<file path="src/rtl/fetch_queue_pkg.sv">
// Shared fetch-path types and constants: reset PC, NOP encoding and the queued {pc, instr} pair.
package fetch_pkg;

    localparam logic [31:0] FETCH_RESET_PC = 32'h0000_3000;
    localparam logic [31:0] INSTR_NOP      = 32'h0000_0000;

    typedef struct packed {
        logic [31:0] pc;
        logic [31:0] instr;
    } fetch_entry_t;

endpackage

</file>
<file path="src/rtl/fetch_queue_if.sv">
// Fetch->decode handshake bundle; master is the fetch/decode side, slave is the queue.
interface fetch_queue_if #(
    parameter int unsigned DEPTH = 4
);
    localparam int unsigned CNT_W = $clog2(DEPTH + 1);

    logic             flush;
    logic             in_valid;
    logic             in_ready;
    logic [31:0]      in_pc;
    logic [31:0]      in_instr;
    logic             out_valid;
    logic             out_ready;
    logic [31:0]      out_pc;
    logic [31:0]      out_instr;
    logic [CNT_W-1:0] count;
    logic             empty;
    logic             full;

    modport master (
        output flush, in_valid, in_pc, in_instr, out_ready,
        input  in_ready, out_valid, out_pc, out_instr, count, empty, full
    );

    modport slave (
        input  flush, in_valid, in_pc, in_instr, out_ready,
        output in_ready, out_valid, out_pc, out_instr, count, empty, full
    );

endinterface

</file>
<file path="src/rtl/fetch_queue.sv">
// In-order {pc, instr} buffer between fetch and decode with single-cycle flush on redirect.
// Optional zero-latency empty bypass is enabled by defining FETCH_QUEUE_BYPASS_EN.
module fetch_queue
    import fetch_pkg::*;
#(
    parameter int unsigned DEPTH = 4
) (
    input  logic         clk,
    input  logic         reset,
    fetch_queue_if.slave bus
);

    localparam int unsigned CNT_W = $clog2(DEPTH + 1);
    localparam int unsigned PTR_W = $clog2(DEPTH);

    fetch_entry_t     mem [DEPTH];
    fetch_entry_t     in_entry;
    fetch_entry_t     head;
    logic [PTR_W-1:0] rd_ptr;
    logic [PTR_W-1:0] wr_ptr;
    logic [CNT_W-1:0] count_q;
    logic [CNT_W-1:0] count_d;
    logic             empty_q;
    logic             full_q;
    logic             push;
    logic             pop;
    logic             bypass_c;
    logic             bypass_take;

    assign in_entry = '{pc: bus.in_pc, instr: bus.in_instr};
    assign head     = mem[rd_ptr];

`ifdef FETCH_QUEUE_BYPASS_EN
    assign bypass_c = empty_q & bus.in_valid & ~bus.flush;
`else
    assign bypass_c = 1'b0;
`endif

    // A bypassed pair that decode takes immediately is never written.
    assign bypass_take = bypass_c & bus.out_ready;
    assign push        = bus.in_valid & ~full_q & ~bus.flush & ~bypass_take;
    assign pop         = ~empty_q & bus.out_ready & ~bus.flush;

    always_comb begin
        count_d = count_q;
        if (bus.flush) begin
            count_d = '0;
        end else if (push && !pop) begin
            count_d = count_q + CNT_W'(1);
        end else if (pop && !push) begin
            count_d = count_q - CNT_W'(1);
        end
    end

    // Pointers wrap naturally since DEPTH is a power of two.
    always_ff @(posedge clk) begin
        if (reset) begin
            rd_ptr  <= '0;
            wr_ptr  <= '0;
            count_q <= '0;
            empty_q <= 1'b1;
            full_q  <= 1'b0;
        end else begin
            if (bus.flush) begin
                rd_ptr <= '0;
                wr_ptr <= '0;
            end else begin
                if (push) wr_ptr <= wr_ptr + PTR_W'(1);
                if (pop)  rd_ptr <= rd_ptr + PTR_W'(1);
            end
            count_q <= count_d;
            empty_q <= (count_d == '0);
            full_q  <= (count_d == CNT_W'(DEPTH));
        end
    end

    // Storage is intentionally left unreset.
    always_ff @(posedge clk) begin
        if (!reset && push) begin
            mem[wr_ptr] <= in_entry;
        end
    end

    always_comb begin
        bus.out_valid = ~empty_q | bypass_c;
        bus.out_pc    = '0;
        bus.out_instr = INSTR_NOP;
        if (!empty_q) begin
            bus.out_pc    = head.pc;
            bus.out_instr = head.instr;
        end else if (bypass_c) begin
            bus.out_pc    = in_entry.pc;
            bus.out_instr = in_entry.instr;
        end
    end

    assign bus.in_ready = ~full_q;
    assign bus.count    = count_q;
    assign bus.empty    = empty_q;
    assign bus.full     = full_q;

endmodule
</file>
<file path="src/flat_wrapper.sv">
// flat-port wrapper written by rule: the top's interface ports become plain ports
module fetch_queue_flat import fetch_pkg::*;
#(
    parameter int unsigned DEPTH = 4
)
  (clk, reset, bus_flush, bus_in_valid, bus_in_pc, bus_in_instr, bus_out_ready, bus_in_ready, bus_out_valid, bus_out_pc, bus_out_instr, bus_count, bus_empty, bus_full);
  fetch_queue_if #(.DEPTH(DEPTH)) bus_i ();
  input  logic clk;
  input  logic reset;
  input wire logic [$bits(bus_i.flush)-1:0] bus_flush;
  input wire logic [$bits(bus_i.in_valid)-1:0] bus_in_valid;
  input wire logic [$bits(bus_i.in_pc)-1:0] bus_in_pc;
  input wire logic [$bits(bus_i.in_instr)-1:0] bus_in_instr;
  input wire logic [$bits(bus_i.out_ready)-1:0] bus_out_ready;
  output wire logic [$bits(bus_i.in_ready)-1:0] bus_in_ready;
  output wire logic [$bits(bus_i.out_valid)-1:0] bus_out_valid;
  output wire logic [$bits(bus_i.out_pc)-1:0] bus_out_pc;
  output wire logic [$bits(bus_i.out_instr)-1:0] bus_out_instr;
  output wire logic [$bits(bus_i.count)-1:0] bus_count;
  output wire logic [$bits(bus_i.empty)-1:0] bus_empty;
  output wire logic [$bits(bus_i.full)-1:0] bus_full;
  assign bus_i.flush = bus_flush;
  assign bus_i.in_valid = bus_in_valid;
  assign bus_i.in_pc = bus_in_pc;
  assign bus_i.in_instr = bus_in_instr;
  assign bus_i.out_ready = bus_out_ready;
  assign bus_in_ready = bus_i.in_ready;
  assign bus_out_valid = bus_i.out_valid;
  assign bus_out_pc = bus_i.out_pc;
  assign bus_out_instr = bus_i.out_instr;
  assign bus_count = bus_i.count;
  assign bus_empty = bus_i.empty;
  assign bus_full = bus_i.full;
  fetch_queue #(.DEPTH(DEPTH)) u_core (.clk(clk), .reset(reset), .bus(bus_i));
endmodule
</file>
<file path="config.mk">
export PLATFORM = asap7
export DESIGN_NAME = fetch_queue_flat
export DESIGN_NICKNAME = d
export VERILOG_FILES = /design/src/rtl/fetch_queue_pkg.sv /design/src/rtl/fetch_queue_if.sv /design/src/rtl/fetch_queue.sv /design/src/flat_wrapper.sv
export SDC_FILE = /design/constraint.sdc
export NUM_CORES = 1
export LEC_CHECK = 0
export ABC_AREA = 1
export BUFFER_PORTS_ARGS = -buffer_cell BUFx2_ASAP7_75t_R
export CAP_MARGIN = 20
export CORE_MARGIN = 3
export CORE_UTILIZATION = 59
export CORNER = WC
export DETAILED_ROUTE_END_ITERATION = 12
export PLACE_DENSITY = 0.81
export SLEW_MARGIN = 20
export SYNTH_ARGS = -nofsm -noshare
export SYNTH_HDL_FRONTEND = slang
export SYNTH_SLANG_ARGS = --single-unit
</file>
<file path="constraint.sdc">
# times in ps, capacitances in fF
create_clock -name clk -period 510 [get_ports clk]
set_clock_uncertainty 10 [all_clocks]
set_input_delay 51 -clock clk [delete_from_list [all_inputs] [get_ports clk]]
set_output_delay 51 -clock clk [all_outputs]
set_load 0.5 [all_outputs]
</file>
# Word level (Yosys, flattened, before mapping)
# Memories as Yosys holds them, arrays and structs flattened. A register that Yosys moved wholly into a read port is not among the register bits.
# Index checks and enable logic that the tools add are counted.
[classes]
add_sub_neg = 4
n_eq_ne = 1
mux = 9
bitwise = 7
reduce_logical = 8
[op_table]
columns = ["op", "n"]
rows = [
  ["two-way mux 32 bit", 2],
  ["two-way mux 3 bit", 3],
  ["adder 2 x 1 -> 2 bit (second input constant)", 2],
  ["AND 1 bit", 4],
  ["two-way mux 2 bit", 2],
  ["adder 3 x 1 -> 3 bit (second input constant)", 1],
  ["equality test 3 bit (second input constant)", 1],
  ["logical AND 1 bit", 3],
  ["zero test 1 bit", 3],
  ["zero test 3 bit", 1],
  ["NOT 1 bit", 3],
  ["subtractor 3 x 1 -> 3 bit (second input constant)", 1],
  ["two-way mux 1 bit", 2],
  ["OR reduction 2 bit", 1],
]
[totals]
regBits = 9
ramBits = 256
out_inout_bits = 71
memories = 1
[memory_table]
columns = ["memory", "depth", "word_bits", "read_ports", "rd_ports_with_merged_regs", "wr", "line", "source"]
rows = [
  ["u_core.mem", 4, 64, 1, 1, 1, "fetch_queue.sv:16", "fetch_entry_t mem [DEPTH];"],
]

# Depth between registers and ports, before layout
[logic_depth]
ltp_word = 9
mapped_depth = 8
mapped_depth_nobuf = 7

# Worst setup path after synthesis
# No wires, ideal clock.
[synth_path]
path_type = "register to register"
startpoint = "reg u_core.full_q, in the netlist u_core.bus.full"
endpoint = "mem u_core.mem[2][53] (netlist bit)"
arrival_time_ps = 346.6
required_ps = 471.9
setup_slack_ps = 125.3
stages_incl_launch_ff = 8
n_path_buf = 3
path_cell_list = "DFFHQNx1 > NAND2x2 > NOR2x2 > BUFx6f > AND4x2 > BUFx6f > BUFx3 > AO21x2"
[synth_via]
elab_chain_cells = 6
[synth_rtl]
columns = ["element", "line", "source"]
rows = [
  ["start: declaration", "fetch_queue.sv:24", "logic full_q;"],
  ["start signal: assignment", "fetch_queue.sv:73", "full_q <= (count_d == CNT_W'(DEPTH));"],
  ["NOT 1 bit", "fetch_queue.sv:41", "assign push = bus.in_valid & ~full_q & ~bus.flush & ~bypass_take;"],
  ["AND 1 bit (2 in series)", "fetch_queue.sv:41", ""],
  ["logical AND 1 bit", "fetch_queue.sv:79", "if (!reset && push) begin"],
  ["two-way mux 1 bit", "fetch_queue.sv:79", ""],
  ["two-way mux 1 bit (implied by the code)", "fetch_queue.sv:80", "mem[wr_ptr] <= in_entry;"],
  ["end: declaration", "fetch_queue.sv:16", ""],
]
# Every way passes these cells.

==> Implementation_results.wiki <==
{| class="wikitable"
! Metric !! Value
|-
| Achievable Freq || 1.88 GHz
|-
| Part of the power in combinational logic || 17.6%
|-
| Area occupied by registers || 77.9 um2
|-
| Sw Pwr || around 0.28 mW
|-
| Routability cong. || 0.519
|-
| Most repeated cell in the gate-level netlist after synthesis || AO21x1
|-
| Number of max-cap violations || 0
|-
| Initial core utilization || approximately 60%
|-
| Total congestion overflow after global routing || 0
|-
| Type of the worst min-delay path || in2reg
|-
| Area share of the largest cell type after synthesis || between 40% and 50%
|-
| Maximum level of the CTS H-tree || 2
|-
| Design Area, Final || 213 um2
|-
| DIE AREA || 535 um2
|-
| Switching Share || 23.1%
|-
| IO Pins || 140
|-
| Most numerous cell types in the synthesized netlist || AO21x1 (465), DFFHQNx1 (267), NOR2x1 (264)
|-
| Wire length per cell || 2.26 um
|-
| Fillers || 1288
|-
| Startpoint type of the worst setup path || flop
|-
| Accumulated negative setup slack || -813 ps
|-
| Share of power burned in registers || 50.6%
|-
| Lkg Pwr || 2970 nW
|-
| Synthesis-to-finish area growth || 22.9%
|-
| Count of final hold-check violations || 0
|-
| Global-route wire length before repair || 6.26 mm
|-
| Final ANT Viol Nets || 0
|-
| Synthesized netlist cell count || 1280
|-
| TritonCTS Buffers || 34
|-
| Max rail drop VDD || about 3.3 mV
|-
| Worst skew pair latency || approximately 130 ps
|-
| Syn_area_per_cell || 0.135 um2
|-
| Chip height || 23.1 um
|-
| Die Wd || 23.1 um
|-
| Count of unresolved DRC violations after routing || 0
|-
| Count of buffers from port buffering || 139
|-
| Clock share of power || 31.8%
|-
| Total via count in the routed design || between 10000 and 15000
|-
| Unrepaired setup endpoints after global routing || yes
|-
| Post-synthesis share of cell area spent on xor and xnor gates || 0.464%
|-
| Hpwl dp || 2.26 mm
|-
| Number of distinct library cells after synthesis || 22
|-
| FF+latch count, synth || 267
|-
| Share of final-layout standard cells stronger than drive strength 1 || 34.6%
|-
| Number of global-route vias before repair || approximately 12000
|-
| Multi-input logic area || 81.5 um2
|-
| Min cycle time layout || 532 ps
|-
| Cell seen most often among critical-path stages || BUFx12f
|-
| Max-slew violations || 0
|-
| Summed instance area of the synthesized netlist || 173 um2
|-
| Actual transition at the worst max-transition pin || 195 ps
|-
| GRT Overall Usage || between 8 and 9%
|-
| Final Cycle Share || 104%
|-
| Floorplan Core Area || 286 um2
|-
| Headroom to the max-slew limit || between 30% and 40%
|-
| Arrival @ worst endpoint || 471 ps
|-
| Count of TritonRoute iterations in the first routing pass || 4
|-
| Detailed-route wire length || 4.11 mm
|-
| Cell at the root of the clock tree || BUFx4
|-
| Leading area contributor after synthesis || DFFHQNx1
|-
| Sinks on the clock net || 267
|-
| Warning count from the yosys run || 1
|-
| Mapped Nets || 1349
|-
| Synthesized-area fraction occupied by adder cells || 0%
|-
| Data required time at the worst endpoint || 449 ps
|-
| Max Buffers Root-to-Sink || 3
|-
| Cell types with the largest area share after synthesis || DFFHQNx1 (45%), AO21x1 (24%), NOR2x1 (13%), AOI21x1 (4.7%), BUFx12f (3.2%)
|-
| Category of the worst setup path capture point || primary output
|-
| Worst setup slack after layout || -21.8 ps
|-
| Power density cells || 5790 mW/mm2
|-
| Number of placement rows || 62
|-
| Compound-cell area share of the yosys netlist || around a third
|-
| Clock transition at path regs || 22 ps
|-
| Final net count || 1737
|-
| Placed Area || 178 um2
|-
| Status || finished, violations left
|-
| CTS tree || done
|-
| CP peak stage delay || 112 ps
|-
| Area fraction in and, or, nand and nor cells after synthesis || between 10% and 20%
|-
| Count of inserted antenna diode cells || 0
|-
| Critical Setup Path Class || reg2out
|-
| Post-DR vias/cell || around 7.1
|-
| Top_reg_cell synth || DFFHQNx1
|-
| Worst path slowest cell || DFFHQNx3
|-
| Main combinational cell family by area after synthesis || compound AO/OA/AOI/OAI gates
|-
| Critical-path cell list || BUFx12f, BUFx6f, BUFx12f, AO21x1, AOI21x1, BUFx3
|-
| Violations in the final reports || setup timing
|-
| Ys async rst share || 0%
|-
| Share of the yosys chip area belonging to registers || around 45%
|-
| Finish-stage setup viols || between 60 and 70
|-
| Internal Pwr Total || 0.944 mW
|-
| Pin count of the biggest net entering global routing || 69
|-
| Maximum fanout encountered on the critical timing path || 31
|-
| DRT iter0 DRCs || 333
|}
## state kept, by name, indices dropped and copies added, names as in the netlist, named ones only
name,count
u_core.mem,256
u_core.bus.count,3
u_core.rd_ptr,2
u_core.wr_ptr,2
u_core.bus.empty,1
u_core.bus.full,1
## cell usage in the layout, fill, tap and decap left out
cell type  count
AO21x1       465
BUFx2        375
DFFHQNx1     265
NOR2x1       264
AOI21x1       70
AO21x2        48
BUFx3         48
BUFx8         32
BUFx12f       18
BUFx6f        17
INVx1         15
NAND2x1       11
BUFx4f        11
OAI21x1        7
OA21x2         5
BUFx4          5
AND4x2         4
XOR2x2         4
BUFx16f        4
NAND3x1        3
BUFx10         3
INVx8          2
OR3x1          2
AND3x1         2
DFFHQNx3       2
BUFx5          2
INVx4          1
INVx11         1
NAND2x2        1
NOR2x2         1
XNOR2x2        1
## path summary, 6_finish.rpt
path	endpoint	startpoint	slack (ps)	cells past startpoint
worst min-delay path	u_core.mem[1][41]	bus_in_pc[9]	5	4
worst max-delay path	bus_out_pc[29]	flop	-22	6
worst min register to register	flop	u_core.rd_ptr[1]	93	2
worst max register to register	u_core.mem[3][27]	u_core.bus.full	21	7
## critical path, delay by kind of cell (launching register included)
kind / cells / cell delay, ps
AOI/OAI and AO/OA: 2 / 62
DFF: 1 / 112
buffers and inverters: 4 / 151
## kinds of logic (layout without fill, tap and decap cells)
family          Yosys count  count (layout)
xor+xnor                  5               5
flops                   267             267
simple gates            288             288
buf+inv                 125             534
compound gates          595             595
## power by group through the flow
| stage | clock network (mW) | registers [mW] | logic, mW |
|---|---|---|---|
| after floorplan | 0 | 0.633 | 0.154 |
| after global placement | 0 | 0.637 | 0.174 |
| after detailed placement | 0 | 0.637 | 0.176 |
| after CTS | 0.393 | 0.623 | 0.213 |
| after global routing | 0.410 | 0.626 | 0.227 |
| final | 0.392 | 0.623 | 0.216 |
## metal layers
metal	up-vias	GRT usage, %	routed length [um]
M1	5120	-	-
M2	6826	18.9	1440
M3	805	18.2	1980
M4	150	3.23	507
M5	0	2.59	187
M6	0	0	0
M7	-	0	0
## final cells by class
| type | count | area share (%) |
|---|---|---|
| multi-input combinational | 888 | 38.4 |
| sequential | 267 | 36.7 |
| timing repair buffer | 458 | 18.9 |
| clock buffer | 57 | 3.81 |
| tap | 124 | 1.70 |
| inverter | 18 | 0.508 |
| timing repair inverter | 1 | 0.0686 |
## through the flow
step / total power [mW] / hold WS, ps / util, % / worst slack [ps] / cells
after global placement: 0.811 / 85.8 / 62.3 / 79.2 / 1469
after CTS: 1.23 / 0.0114 / 73.8 / -18.1 / 1802
final: 1.23 / 5.43 / 74.4 / -21.8 / 1813
after global routing: 1.26 / 1.13 / 74.4 / -35.8 / 1813
after detailed placement: 0.813 / 86.4 / 62.3 / 71.4 / 1469
after floorplan: 0.788 / 53.7 / - / 125 / 1280
## what timing repair did
| action | CTS | global route |
|---|---|---|
| setup buffers | 5 | 6 |
| pin swaps | 2 | 2 |
| gates resized for setup | 115 | 18 |
| setup endpoints to repair | 64 | 65 |
| hold endpoints to repair | 263 | 4 |
| hold buffers | 258 | 1 |
| cloned | 13 | 4 |
Note: power is estimated with default switching activity, not from simulation.
